--- config.mk ---
export PLATFORM = asap7
export DESIGN_NAME = spi_xfer_seq
export DESIGN_NICKNAME = d
export VERILOG_FILES = /design/src/rtl/spi_xfer_pkg.sv /design/src/rtl/spi_xfer_seq.sv
export SDC_FILE = /design/constraint.sdc
export NUM_CORES = 1
export LEC_CHECK = 0
export ABC_AREA = 1
export BUFFER_PORTS_ARGS = -buffer_cell BUFx4_ASAP7_75t_R
export CORE_ASPECT_RATIO = 0.5
export CORE_MARGIN = 1.5
export CORE_UTILIZATION = 48
export CORNER = BC
export CTS_CLUSTER_SIZE = 10
export DETAILED_ROUTE_END_ITERATION = 8
export HOLD_SLACK_MARGIN = 12.0
export PLACE_DENSITY_LB_ADDON = 0.25
export SYNTH_ARGS = -nofsm -noshare
export SYNTH_HDL_FRONTEND = slang
export SYNTH_SLANG_ARGS = --single-unit
--- constraint.sdc ---
# times in ps, capacitances in fF
create_clock -name clk_i -period 220 [get_ports clk_i]
set_input_delay 0 -clock clk_i [delete_from_list [all_inputs] [get_ports clk_i]]
set_output_delay 0 -clock clk_i [all_outputs]
set_load 5 [all_outputs]
--- src/rtl/spi_xfer_pkg.sv ---
// Shared types and register map for the SPI burst sequencer.
package spi_xfer_pkg;

    typedef enum logic [3:0] {
        ST_IDLE,
        ST_CFG_DIV,
        ST_CFG_SS,
        ST_WR_TX,
        ST_WR_CTRL,
        ST_WAIT,
        ST_RD_RX,
        ST_RSP,
        ST_CLR_SS
    } state_e;

    localparam int SPI_SS_NB = 8;

    localparam logic [7:0] ADDR_TXRX0   = 8'h00;
    localparam logic [7:0] ADDR_CTRL    = 8'h10;
    localparam logic [7:0] ADDR_DIVIDER = 8'h14;
    localparam logic [7:0] ADDR_SS      = 8'h18;

    localparam int CTRL_ASS    = 13;
    localparam int CTRL_IE     = 12;
    localparam int CTRL_LSB    = 11;
    localparam int CTRL_TX_NEG = 10;
    localparam int CTRL_RX_NEG = 9;
    localparam int CTRL_GO     = 8;

    // Interrupt-driven, MSB-first, launch on falling edge, manual slave select.
    function automatic logic [31:0] ctrl_word(input int char_len);
        logic [31:0] w;
        w              = '0;
        w[CTRL_ASS]    = 1'b0;
        w[CTRL_IE]     = 1'b1;
        w[CTRL_LSB]    = 1'b0;
        w[CTRL_TX_NEG] = 1'b1;
        w[CTRL_RX_NEG] = 1'b0;
        w[CTRL_GO]     = 1'b1;
        w[6:0]         = char_len[6:0];
        return w;
    endfunction

endpackage

--- src/rtl/spi_xfer_seq.sv ---
// Autonomous register-bus master for the SPI host core: turns a stream of
// transmit words into configured SPI transfers and returns the received words.
module spi_xfer_seq
    import spi_xfer_pkg::*;
#(
    parameter int CharLen       = 32,
    parameter int TimeoutCycles = 65535
) (
    input  logic                 clk_i,
    input  logic                 rst_ni,
    input  logic [15:0]          divider_i,
    input  logic [SPI_SS_NB-1:0] ss_sel_i,
    input  logic                 cmd_valid_i,
    output logic                 cmd_ready_o,
    input  logic [31:0]          cmd_data_i,
    input  logic                 cmd_last_i,
    output logic                 rsp_valid_o,
    input  logic                 rsp_ready_i,
    output logic [31:0]          rsp_data_o,
    output logic                 rsp_err_o,
    output logic                 re_o,
    output logic                 we_o,
    output logic [7:0]           addr_o,
    output logic [31:0]          wdata_o,
    output logic [3:0]           be_o,
    input  logic [31:0]          rdata_i,
    input  logic                 error_i,
    input  logic                 intr_i,
    output logic                 busy_o
);

    localparam int              CntW       = (TimeoutCycles < 1) ? 1 : $clog2(TimeoutCycles + 1);
    localparam logic [CntW-1:0] TimeoutVal = CntW'(TimeoutCycles);
    localparam logic [CntW-1:0] CntMax     = '1;
    localparam logic [31:0]     CtrlVal    = ctrl_word(CharLen);

    state_e          state;
    logic [CntW-1:0] cnt;
    logic            last_q;
    logic            err_q;
    logic            we_q;
    logic            re_q;
    logic [7:0]      addr_q;
    logic [31:0]     wdata_q;
    logic            cmd_ready_q;
    logic            rsp_valid_q;
    logic [31:0]     rsp_data_q;

    logic tx_fire;
    logic strobe_err;
    logic timeout;
    logic abort;

    // The TXRX0 write must carry the word in its handshake cycle, so only that
    // path bypasses the registered strobe/address/data.
    assign tx_fire = cmd_ready_q & cmd_valid_i;
    assign we_o    = we_q | tx_fire;
    assign re_o    = re_q;
    assign addr_o  = cmd_ready_q ? ADDR_TXRX0 : addr_q;
    assign wdata_o = cmd_ready_q ? cmd_data_i : wdata_q;
    assign be_o    = 4'hF;

    assign cmd_ready_o = cmd_ready_q;
    assign rsp_valid_o = rsp_valid_q;
    assign rsp_data_o  = rsp_data_q;
    assign rsp_err_o   = err_q;
    assign busy_o      = (state != ST_IDLE);

    // A failed slave-select release is harmless, so CLR_SS never aborts.
    assign strobe_err = error_i & (we_o | re_o) & (state != ST_CLR_SS);
    assign timeout    = (state == ST_WAIT) & ~intr_i & (cnt == TimeoutVal);
    assign abort      = strobe_err | timeout;

    always_ff @(posedge clk_i) begin
        if (!rst_ni) begin
            state       <= ST_IDLE;
            cnt         <= '0;
            last_q      <= 1'b0;
            err_q       <= 1'b0;
            we_q        <= 1'b0;
            re_q        <= 1'b0;
            addr_q      <= '0;
            wdata_q     <= '0;
            cmd_ready_q <= 1'b0;
            rsp_valid_q <= 1'b0;
            rsp_data_q  <= '0;
        end else begin
            we_q <= 1'b0;
            re_q <= 1'b0;
            if (abort) begin
                err_q       <= 1'b1;
                last_q      <= 1'b1;
                cmd_ready_q <= 1'b0;
                rsp_data_q  <= '0;
                rsp_valid_q <= 1'b1;
                state       <= ST_RSP;
            end else begin
                case (state)
                    ST_IDLE: begin
                        if (cmd_valid_i) begin
                            state   <= ST_CFG_DIV;
                            we_q    <= 1'b1;
                            addr_q  <= ADDR_DIVIDER;
                            wdata_q <= 32'(divider_i);
                        end
                    end
                    ST_CFG_DIV: begin
                        state   <= ST_CFG_SS;
                        we_q    <= 1'b1;
                        addr_q  <= ADDR_SS;
                        wdata_q <= 32'(ss_sel_i);
                    end
                    ST_CFG_SS: begin
                        state       <= ST_WR_TX;
                        cmd_ready_q <= 1'b1;
                    end
                    ST_WR_TX: begin
                        if (cmd_valid_i) begin
                            cmd_ready_q <= 1'b0;
                            last_q      <= cmd_last_i;
                            state       <= ST_WR_CTRL;
                            we_q        <= 1'b1;
                            addr_q      <= ADDR_CTRL;
                            wdata_q     <= CtrlVal;
                        end
                    end
                    ST_WR_CTRL: begin
                        cnt   <= '0;
                        state <= ST_WAIT;
                    end
                    ST_WAIT: begin
                        if (cnt != CntMax) begin
                            cnt <= cnt + CntW'(1);
                        end
                        if (intr_i) begin
                            state  <= ST_RD_RX;
                            re_q   <= 1'b1;
                            addr_q <= ADDR_TXRX0;
                        end
                    end
                    ST_RD_RX: begin
                        rsp_data_q  <= rdata_i;
                        rsp_valid_q <= 1'b1;
                        state       <= ST_RSP;
                    end
                    ST_RSP: begin
                        if (rsp_ready_i) begin
                            rsp_valid_q <= 1'b0;
                            err_q       <= 1'b0;
                            if (last_q) begin
                                state   <= ST_CLR_SS;
                                we_q    <= 1'b1;
                                addr_q  <= ADDR_SS;
                                wdata_q <= '0;
                            end else begin
                                state       <= ST_WR_TX;
                                cmd_ready_q <= 1'b1;
                            end
                        end
                    end
                    ST_CLR_SS: begin
                        state <= ST_IDLE;
                    end
                    default: begin
                        state <= ST_IDLE;
                    end
                endcase
            end
        end
    end

endmodule

=== Word level (Yosys, flattened, before mapping) ===
Cells that the tools add are included.

* Register bits: 98
* Word-level logic and storage cells: 108
* Output and inout port bits: 82

* Mux-type cells: 39
* $add $sub $neg: 1
* Eq/ne operators: 21
* Bitwise gates (word level): 12
* Reductions and logical operators: 23

{| class="wikitable"
|+ Operators with widths
! kind !! count
|-
| two-way mux 32 bit || 5
|-
| one-hot mux 32 bit (4 select lines) || 1
|-
| two-way mux 8 bit || 6
|-
| one-hot mux 8 bit (5 select lines) || 1
|-
| one-hot mux 16 bit (2 select lines) || 1
|-
| one-hot mux 4 bit (8 select lines) || 1
|-
| two-way mux 4 bit || 5
|-
| adder 16 x 1 -> 16 bit (second input constant) || 1
|-
| equality test 16 bit (second input constant) || 1
|-
| equality test 4 x 3 -> 1 bit (second input constant) || 4
|-
| two-way mux 16 bit || 1
|-
| inequality test 16 bit (second input constant) || 1
|-
| two-way mux 1 bit || 14
|-
| inequality test 2 bit (second input constant) || 6
|-
| inequality test 3 bit (second input constant) || 4
|-
| AND reduction 4 bit || 3
|-
| nonzero test 2 bit || 5
|-
| equality test 4 x 2 -> 1 bit (second input constant) || 2
|-
| nonzero test 4 bit || 2
|-
| AND reduction 7 bit || 1
|-
| one-hot mux 1 bit (3 select lines) || 2
|-
| AND reduction 2 bit || 3
|-
| AND reduction 6 bit || 1
|-
| nonzero test 3 bit || 2
|-
| 13 further kinds || 23
|}

=== Logic depth before layout (Yosys ltp) ===
Gate-level depths: netlist (run 1).

* Depth in word-level cells: 8
* Depth in mapped cells: 11
* Mapped depth without buffers: 10

=== Worst setup path after synthesis (run 1) ===
Ideal clock, no wire load.

* Path kind: register -> register
* Start point: register state[3]
* End point: register we_q
* Setup slack: -14.4 ps
* Clock period less this slack: 234.4 ps
* Library setup time: 15.1 ps
* Cell stages (with the launch flop): 10
* Data required time: 204.9 ps
* Arrival time: 219.4 ps
* Cell sequence: DFFHQNx1 INVx3 NOR2x2 NAND2x2 NOR2x2 INVx2 OAI21x1 NOR2x2 BUFx2 OA21x2

* Cells in the longest elaborated chain, start to end: 5

{| class="wikitable"
|+ Ends and longest elaborated chain
! item !! RTL line !! RTL
|-
| start, declared || spi_xfer_seq.sv:37 || <nowiki>state_e state;</nowiki>
|-
| start signal, assigned || spi_xfer_seq.sv:76 || <nowiki>state <= ST_IDLE;</nowiki>
|-
| start signal, assigned || spi_xfer_seq.sv:96 || <nowiki>state <= ST_RSP;</nowiki>
|-
| start signal, assigned || spi_xfer_seq.sv:101 || <nowiki>state <= ST_CFG_DIV;</nowiki>
|-
| equality test 4 x 3 -> 1 bit || spi_xfer_seq.sv:71 || <nowiki>assign timeout = (state == ST_WAIT) & ~intr_i & (cnt == TimeoutVal);</nowiki>
|-
| AND 1 bit (2 in a row) || spi_xfer_seq.sv:71 ||
|-
| OR 1 bit || spi_xfer_seq.sv:72 || <nowiki>assign abort = strobe_err | timeout;</nowiki>
|-
| OR reduction 2 bit (no line) || -- ||
|-
| end signal, assigned || spi_xfer_seq.sv:80 || <nowiki>we_q <= 1'b0;</nowiki>
|-
| end signal, assigned || spi_xfer_seq.sv:88 || <nowiki>we_q <= 1'b0;</nowiki>
|-
| end signal, assigned || spi_xfer_seq.sv:102 || <nowiki>we_q <= 1'b1;</nowiki>
|-
| end, declared || spi_xfer_seq.sv:41 || <nowiki>logic we_q;</nowiki>
|}

Parallel ways exist; a longest one is shown, timed or not.
A chain may end at the register's enable or synchronous reset.

=== Final worst setup path (run 1) ===
* Start point: register state[2]
* End point: register last_q

* Cells in the longest elaborated chain, start to end: 6

{| class="wikitable"
|+ Ends and longest elaborated chain
! item !! RTL line !! RTL
|-
| equality test 4 x 3 -> 1 bit || spi_xfer_seq.sv:71 ||
|-
| AND 1 bit (2 in a row) || spi_xfer_seq.sv:71 ||
|-
| OR 1 bit || spi_xfer_seq.sv:72 ||
|-
| nonzero test 2 bit (no line) || -- ||
|-
| AND reduction 2 bit (no line) || -- ||
|-
| end signal, assigned || spi_xfer_seq.sv:120 || <nowiki>last_q <= cmd_last_i;</nowiki>
|-
| end, declared || spi_xfer_seq.sv:39 || <nowiki>logic last_q;</nowiki>
|}

Parallel ways exist; a longest one is shown, timed or not.

==> results.md, run 1 <==
* Status: finished clean
* Leak pwr at 73.4 nW
* HP Class: in2reg
* Part of the Yosys area used for sequential elements at 0.317
* Synthesized flop and latch total at 77
* Final Util at 0.750
* Final Net Count at 1062
* Delay-heaviest family, CP: simple AND/OR/NAND/NOR gates
* Most used cell, CP: NAND2x1
* Post-route ant nets at 0
* Gr usage total at 0.0967
* Number of setup violations in the final report at 0
* Final Skew at around 4 ps
* RSZ-0062 raised after global routing: yes
* Pwr/cell area at 31600 mW/mm^2
* FF-to-FF setup slack at 2 ps
* Post-synth cell types at 29
* CP cell instances: NAND2x1 -> INVx1 -> BUFx3 -> NAND2x1 -> INVx1 -> NAND2x1 -> NOR2x1 -> BUFx2 -> AO21x1 -> AOI21x1
* First-pass GRT wire length at 2990 um
* Critical Path AT at 254 ps
* Mapped Cells at approximately 620
* Yosys warns at 1
* Commonest non-fill, non-tap cells in the layout: 176 x BUFx4, 160 x BUFx2, 86 x INVx1
* VDD IR max at 10.9 mV
* Vias per inst at 6.29
* CP startpoint kind: flip-flop
* Layout area overhead at 51.6%
* WP data required at 256 ps
* RD Place Congestion at 0.538
* Core area at 143 um^2
* TritonCTS clock tree: built
* Depth of the most critical reg-to-reg path at 10
* Initial DRT Pass Iterations at 4
* Grt total ovfl at 0
* Setup Total Neg Slack at 0 ps
* Final Hold Vio Count at 0
* Die Y at 11.6 um
* Clock Latency Late Sink at roughly 50 ps
* # DRC at 0
* Slew HR at 0.773
* M4 routed WL at 181 um
* Hold Path End: rsp_data_o[4]
* Period utilisation layout at 0.991
* Initial core utilization at 0.494
* Clock-pin transition on the worst setup and hold timing paths at between 20 and 25 ps
* Hpwl dp at around 1300 um
* Register area at 22.5 um^2
* CP endpoint kind: flip-flop
* Area taken by multi-input logic gates at 41.5 um^2
* Hold depth at 6
* Routed length per instance at around 1.8 um
* Critical path class: reg2reg
* Htree depth at 3
* Min Tclk post-route at 218 ps
* M2 Wirelength at a little over 700 um
* Crit path buffers/inverters at 4
* TritonCTS buffer count at 9
* CTS Sinks at 77
* Fmax at between 4 and 5 GHz
* Commonest non-fill, non-tap cell in the layout: BUFx4
* Die Width at 20.2 um
* Clock Tree Root: BUFx4
* I/O Pins at between 150 and 200
* Mean Syn Cell Area at 0.115 um^2
* PortBufs at 167
* Initial drt markers at 151
* Largest net degree at the start of global routing at 26
* Max layer used: M5
* Hold Startpoint: rdata_i[4]
* CP Max Fanout at 5
* Cell area after synthesis at 70.8 um^2
* Fin. max-slew vios at 0
* Antenna diodes at 0
* Max Root-Sink Buffers at 2
* Max incr delay on CP at 55 ps
* Slowest cell on crit path: DFFHQNx2
* Die ar. at 234 um^2
* M3 routed WL at 896 um
* Slew @ Worst Pin at 72.6 ps
* Vias in the first global route at 6229
* Filler Cell Count at 642
* Max-Cap Viols at 0
* Placement Rows at 31
* Levels on crit path at 10
* Worst r2r src: state[2]
* Routed WL at 1900 um
* Share of layout cells above drive strength 1 at 0.499
* Worst R2R End: last_q
* Routed via count at 6509
worst reg2reg max path, delay by kind of cell (launching register included):
family,cells,stage delay [ps]
AO/OA/AOI/OAI,2,26
buffers and inverters,4,58
flip-flops,1,55
AND/OR/NAND/NOR,4,66
kinds of logic after synthesis:
| kind of cell | after synthesis | synth area share |
|---|---|---|
| simple gates | 233 | 0.317 |
| compound gates | 162 | 0.240 |
| other cells | 2 | 0.00123 |
| flops | 77 | 0.317 |
| xor+xnor | 9 | 0.0204 |
| buf+inv | 134 | 0.105 |
state kept, by name (all words and copies together), names as in the netlist:
register and cells:
state 4, cmd_ready_o 1, addr_q 3, re_o 1, rsp_valid_o 1, cnt 16, last_q 1, wdata_q 16
we_q 1, rsp_data_o 32, rsp_err_o 1
report_power, final:
part / total (W) / internal, W / switching [W]
clock: 0.000574 / 0.000351 / 0.000223
sequential: 0.000779 / 0.000706 / 0.0000732
combinational: 0.00204 / 0.000914 / 0.00112
total: 0.00339 / 0.00197 / 0.00142
area by class of cell:
cell class | count | area share
clock buffers | 13 | 0.0248
clock inverters | 3 | 0.00706
inverters | 91 | 0.0381
multi-input cells | 405 | 0.387
flip-flops and latches | 77 | 0.209
well taps | 62 | 0.0168
tie cells | 9 | 0.00366
repair buffers | 374 | 0.314
per-stage QoR:
stage          cell area, um^2  power (W)  setup WS [ps]  hold WS, ps  std cells
2_1_floorplan             71.8    0.00219          -6.71      0.00838        624
3_3_place_gp              91.1    0.00263           8.51         21.1        848
3_5_place_dp              91.1    0.00264           4.53         21.0        848
4_1_cts                    106    0.00330          0.533         12.1       1025
5_1_grt                    107    0.00349          -5.43         12.9       1034
6_report                   107    0.00339           1.99         13.9       1034
synth_stat cells, drive strengths merged:
cell type	number	area, um^2
AND2	52	4.55
AND3	43	3.76
AND4	1	0.102
AO21	71	6.21
AO32	1	0.117
AOI21	44	5.13
AOI211	1	0.175
BUF	43	3.38
DFFHQN	77	22.5
INV	91	4.07
NAND2	50	4.55
NAND3	18	2.89
NOR2	68	6.42
NOR3	1	0.160
OA21	7	0.714
OA211	7	0.816
OAI21	24	2.80
OAI22	7	1.02
TIEHI	1	0.0437
TIELO	1	0.0437
XNOR2	1	0.160
XOR2	8	1.28
layer usage:
metal,vias up,GRT usage
M1,2653,-
M7,-,0
M4,108,0.0289
M3,384,0.201
M2,3364,0.207
M6,0,0
M5,0,0.0306
worst max-delay path by stage:
| stage | startpoint | to |
|---|---|---|
| 2_1_floorplan | state[3] | cnt[11] |
| 3_3_place_gp | state[1] | wdata_q[8] |
| 3_5_place_dp | state[1] | wdata_q[8] |
| 4_1_cts | cmd_ready_o | wdata_o[9] |
| 5_1_grt | state[2] | last_q |
| 6_report | state[2] | last_q |
repair_timing:
item                                    4_1_cts  5_1_grt
resized for setup                             0       10
hold endpoints to repair                     63        0
cloned                                        0        3
pin swaps                                     0        4
endpoints found under the setup margin        1       59
setup buffers                                 1        6
hold buffers                                160        0
Note: power is estimated with default switching activity, not from simulation.
==> run 2, diff against run 1 <==
--- a/config.mk
+++ b/config.mk
@@ -9,7 +9,7 @@
 export BUFFER_PORTS_ARGS = -buffer_cell BUFx4_ASAP7_75t_R
 export CORE_ASPECT_RATIO = 0.5
 export CORE_MARGIN = 1.5
-export CORE_UTILIZATION = 48
+export CORE_UTILIZATION = 50
 export CORNER = BC
 export CTS_CLUSTER_SIZE = 10
 export DETAILED_ROUTE_END_ITERATION = 8
==> constraint.sdc (replaced) <==
# times in ps, capacitances in fF
create_clock -name clk_i -period 230 [get_ports clk_i]
set_input_delay 0 -clock clk_i [delete_from_list [all_inputs] [get_ports clk_i]]
set_output_delay 0 -clock clk_i [all_outputs]
set_load 5 [all_outputs]
==> run 2 against run 1 <==
Sequential cell count is the same. Critical endpoint is now wdata_q[3]. Power shrank 14%. Clock power shrank 37%. Largest power group unchanged.
==> results.md, run 2 (synthesized netlist as in run 1, its figures left out) <==
* PortBufs at around 170
* Worst r2r src: state[1]
* I/O Pins at 177
* RD Place Congestion at 0.552
* Commonest non-fill, non-tap cells in the layout: 176 x BUFx4, 150 x BUFx2, 87 x INVx1
* Layout area overhead at 44.8%
* Vias per inst at 6.34
* Number of setup violations in the final report at 0
* Min Tclk post-route at 224 ps
* Filler Cell Count at ~660
* Slew HR at 0.696
* Inst Count DP at 836
* Final Hold Vio Count at 0
* CP endpoint kind: flip-flop
* Hpwl dp at 1280 um
* Final Util at 0.754
* Commonest non-fill, non-tap cell in the layout: BUFx4
* Initial drt markers at 96
* Hold depth at 7
* Largest net degree at the start of global routing at 53
* # DRC at 0
* TritonCTS buffer count at 9
* Crit path buffers/inverters at 2
* Number of flip-flops in the largest register at 32
* Fin. max-slew vios at 0
* Setup Total Neg Slack at 0 ps
* Routed via count at 6376
* Post-route ant nets at 0
* TritonCTS clock tree: built
* Leak pwr at 68.5 nW
* Final Net Count at about 1.0k
* Initial core utilization at 0.521
* First-pass GRT wire length at 2820 um
* Hold Startpoint: ss_sel_i[2]
* CP Max Fanout at 15
* HP Class: in2reg
* Clock Latency Late Sink at ~49 ps
* Slew @ Worst Pin at 97.2 ps
* Die Width at 19.8 um
* Gr usage total at 0.0929
* FF-to-FF setup slack at 6 ps
* Initial DRT Pass Iterations at 2
* CP cell instances: NOR2x2 -> INVx1 -> AO21x1 -> OAI21x1 -> NOR2x2 -> BUFx6f -> AO21x1 -> AOI21x1
* Depth of the most critical reg-to-reg path at 8
* Share of layout cells above drive strength 1 at 0.485
* Max Root-Sink Buffers at 2
* Overall power at 0.00293 W
* WP data required at around 270 ps
* Final Skew at 3.84 ps
* Status: finished clean
* Vias in the first global route at 6021
* Die ar. at around 230 um^2
* Clock-pin transition on the worst setup and hold timing paths at 19 ps
* Core area at ~140 um^2
* Pwr/cell area at approximately 29000 mW/mm^2
* CP startpoint kind: flip-flop
* Max incr delay on CP at between 50 and 60 ps
* Routed length per instance at 1.75 um
* Htree depth at 3
* Worst R2R End: wdata_q[3]
* Fmax at 4.47 GHz
* Critical Path AT at around 260 ps
* Max-Cap Viols at 0
* Die Y at 11.4 um
* RSZ-0062 raised after global routing: no
* Period utilisation layout at 0.973
* Grt total ovfl at 0
* Critical path class: reg2reg
* Routed WL at 1760 um
* Antenna diodes at 0
* VDD IR max at 9.19 mV
* Clock Tree Root: BUFx4
* Slowest cell on crit path: DFFHQNx2
* Placement Rows at 30
* CTS Sinks at 77
* Delay-heaviest family, CP: compound AO/OA/AOI/OAI gates
* Fin cells at 1005
* Hold Path End: wdata_q[2]
## run 2: cell types whose count changed in the layout (fill, tap and decap cells not counted), moves of 2 or more
cell / change
BUFx2: -10
NOR2x1: -2
CKINVDCx5p33: -2
BUFx24: -4
AND2x4: -8
BUFx4f: -2
BUFx6f: -4
BUFx3: -8
BUFx12: +2
INVx5: +2
AND2x2: +8
## run 2: layout make-up
class | count | area [um^2] | area share
inverters | 91 | 4.07 | 0.0397
well taps | 60 | 1.75 | 0.0171
repair buffers | 348 | 31.1 | 0.303
clock buffers | 12 | 1.46 | 0.0142
multi-input cells | 404 | 41.0 | 0.399
tie cells | 9 | 0.394 | 0.00384
flip-flops and latches | 77 | 22.5 | 0.219
clock inverters | 4 | 0.350 | 0.00341
## run 2: timing repair
action	in CTS	in global routing
setup buffers	0	4
endpoints found under the hold margin	77	2
setup endpoints to repair	0	17
gates resized for setup	0	3
hold buffers	147	2
## run 2: worst max-delay path by stage
stage | from | end | slack (ps) | cells past startpoint
5_1_grt | state[1] | wdata_q[3] | 2 | 8
3_3_place_gp | state[3] | addr_q[4] | 9 | 10
3_5_place_dp | state[3] | addr_q[4] | 5 | 10
2_1_floorplan | state[3] | we_q | 0.3 | 9
6_report | state[1] | wdata_q[3] | 6 | 8
4_1_cts | state[1] | wdata_q[3] | 2 | 8
## run 2: layer usage
metal  global-route usage  routed length [um]  share of wire  up-vias
M1                      -                   -              -     2598
M2                  0.203                 663           0.38     3277
M3                  0.187                 828           0.47      392
M4                 0.0257                 167          0.095      109
M5                 0.0355                 100          0.057        0
M6                      0                   0              0        0
M7                      0                   0              0        -
## run 2: per-stage QoR
stage               setup WS, ps  cell area (um^2)  hold WS, ps
floorplan                  0.257              71.2      0.00838
global placement            9.17              89.4         22.6
detailed placement          4.67              89.4         22.5
CTS                         1.84               102         12.1
global route                1.57               103         12.0
finish                      6.24               103         13.4
## run 2: worst reg2reg max path, stage by stage, from the launching register on
cell and delay, ps:
DFFHQNx2 55, NOR2x2 16, INVx1 12, AO21x1 25, OAI21x1 23, NOR2x2 21
BUFx6f 25, AO21x1 24, AOI21x1 10
## run 2: power by group
part | leakage [nW] | switching (W) | internal [W]
combinational | 54.4 | 0.00104 | 0.000790
sequential | 12.7 | 0.0000677 | 0.000676
clock | 1.45 | 0.000192 | 0.000169
total | 68.5 | 0.00130 | 0.00163
==> run 3, diff against run 2 <==
--- a/config.mk
+++ b/config.mk
@@ -14,7 +14,7 @@
 export CTS_CLUSTER_SIZE = 10
 export DETAILED_ROUTE_END_ITERATION = 8
 export HOLD_SLACK_MARGIN = 12.0
-export PLACE_DENSITY_LB_ADDON = 0.25
+export PLACE_DENSITY = 0.9
 export SYNTH_ARGS = -nofsm -noshare
 export SYNTH_HDL_FRONTEND = slang
 export SYNTH_SLANG_ARGS = --single-unit
==> run 3 against run 2 <==
The run now ends with setup timing unresolved. Power grew 2.7%. Critical path type unchanged. Via count increased by 8.4%. Largest cell class unchanged. Final cell count shrank 1.4%.
==> results.md, run 3 (synthesized netlist as in run 1, its figures left out) <==
* Die ar. at 226 um^2
* Core area at 136 um^2
* Initial core utilization at 0.521
* Layout area overhead at 44.0%
* Violated checks: setup timing
* Number of setup violations in the final report at 10
* I/O Pins at 177
* Hold depth at 7
* Pwr/cell area at 29500 mW/mm^2
* Initial drt markers at 53
* Max Root-Sink Buffers at 2
* FF-to-FF setup slack at -7 ps
* Commonest non-fill, non-tap cell in the layout: BUFx4
* Worst r2r src: state[3]
* CP startpoint kind: flip-flop
* Commonest non-fill, non-tap cells in the layout: 176 x BUFx4, 135 x BUFx2, 85 x INVx1
* CP cell instances: BUFx3 -> NAND2x1 -> INVx2 -> BUFx3 -> NAND2x1 -> INVx1 -> NAND2x1 -> NOR2x1 -> BUFx2 -> AO21x1 -> AOI21x1
* VDD IR max at 11.0 mV
* Fin. max-slew vios at 0
* HP Class: in2reg
* Clock Tree Root: BUFx4
* Htree depth at 3
* First-pass GRT wire length at 3270 um
* Filler Cell Count at 482
* Leak pwr at 68.7 nW
* Placement Rows at 30
* Routed via count at 6910
* Hpwl dp at 1270 um
* Fmax at 4.21 GHz
* Inst Count DP at a little over 800
* Pre-CTS setup slack at 3.93 ps
* Critical path class: reg2reg
* RD Place Congestion at roughly 0.56
* Most used cell, CP: NAND2x1
* Critical Path AT at 274 ps
* CP endpoint kind: flip-flop
* PortBufs at 167
* Fin cells at approximately 990
* Hold Path End: wdata_q[6]
* TritonCTS clock tree: built
* Final Hold Vio Count at 0
* Clock Latency Late Sink at 49 ps
* Vias per inst at 6.97
* Initial DRT Pass Iterations at 4
* Period utilisation layout at 1.03
* Min Tclk post-route at between 200 and 250 ps
* Max incr delay on CP at 54 ps
* Routed WL at approximately 2300 um
* Largest net degree at the start of global routing at 36
* Hold Startpoint: ss_sel_i[6]
* Status: complete, but fails checks
* Clock-pin transition on the worst setup and hold timing paths at 19 ps
* Gr usage total at 0.111
* Antenna diodes at 0
* # DRC at 0
* Depth of the most critical reg-to-reg path at 11
* Slowest cell on crit path: DFFHQNx2
* Die Y at roughly 11 um
* Vias in the first global route at 6401
* TritonCTS buffer count at 9
* Final worst setup slack at -7.48 ps
* CTS Sinks at 77
* Final Net Count at 1022
* WP data required at between 200 and 300 ps
* Share of layout cells above drive strength 1 at 0.478
* Worst R2R End: last_q
* Die Width at a little under 20 um
* Routed length per instance at around 2.3 um
* Final Skew at slightly below 4 ps
* CP Max Fanout at 5
* Number of flip-flops in the largest register at 32
* Grt total ovfl at 0
* Slew HR at 0.764
* Max-Cap Viols at 0
* Slew @ Worst Pin at 75.6 ps
* Post-route ant nets at 0
==> run 3: routing by layer <==
| layer | vias up | routed length (um) | global-route usage |
|---|---|---|---|
| M1 | 2571 | - | - |
| M6 | 2 | 0 | 0 |
| M7 | - | 2 | 0.00150 |
| M5 | 2 | 173 | 0.0518 |
| M3 | 616 | 1150 | 0.239 |
| M2 | 3555 | 689 | 0.216 |
| M4 | 164 | 253 | 0.0309 |
==> run 3: worst max-delay path by stage <==
stage                            end  depth (start not counted)  slack [ps]      from
after global placement      state[0]                          8           4  state[3]
after detailed placement  wdata_q[7]                         10           4  state[3]
after CTS                 wdata_q[2]                         10           5  state[3]
after floorplan                 we_q                          9         0.3  state[3]
final                         last_q                         11          -7  state[3]
after global routing          last_q                         11          -8  state[3]
==> run 3: what timing repair did <==
item / CTS / global route
gates resized for setup: 1 / 7
hold endpoints to repair: 64 / 0
hold buffers: 134 / 0
cloned: 0 / 0
pin swaps: 0 / 4
setup endpoints to repair: 14 / 55
setup buffers: 0 / 11
==> run 3: area by class of cell <==
| type | count | area, um^2 | share of cell area |
|---|---|---|---|
| Timing Repair Buffer | 335 | 30.5 | 0.299 |
| Clock buffer | 13 | 1.78 | 0.0174 |
| Inverter | 91 | 4.10 | 0.0402 |
| Tie cell | 9 | 0.394 | 0.00386 |
| Clock inverter | 2 | 0.146 | 0.00143 |
| Sequential cell | 77 | 22.5 | 0.220 |
| Tap cell | 60 | 1.75 | 0.0172 |
| Multi-Input combinational cell | 404 | 40.9 | 0.401 |
==> run 3: critical path: cells and delay by family, from the launching register on <==
family                 cells  cell delay (ps)
AOI/OAI and AO/OA          2               27
buffers and inverters      5               78
DFF                        1               54
and+or+nand+nor            4               62
==> run 3: power by group <==
part	total, W	switching, W	internal (W)
sequential	0.000750	0.0000752	0.000675
combinational	0.00187	0.00108	0.000793
clock	0.000390	0.000189	0.000201
==> run 3: through the flow <==
step	setup TNS, ps	total power, W	util	hold slack, ps	area [um^2]
4_1_cts	0	0.00289	0.740	12.0	101
2_1_floorplan	0	0.00208	-	0.00838	71.2
3_3_place_gp	0	0.00243	0.654	21.5	89.0
3_5_place_dp	0	0.00244	0.654	21.6	89.0
5_1_grt	-32.4	0.00307	0.750	12.7	102
6_report	-25.6	0.00301	0.750	12.8	102
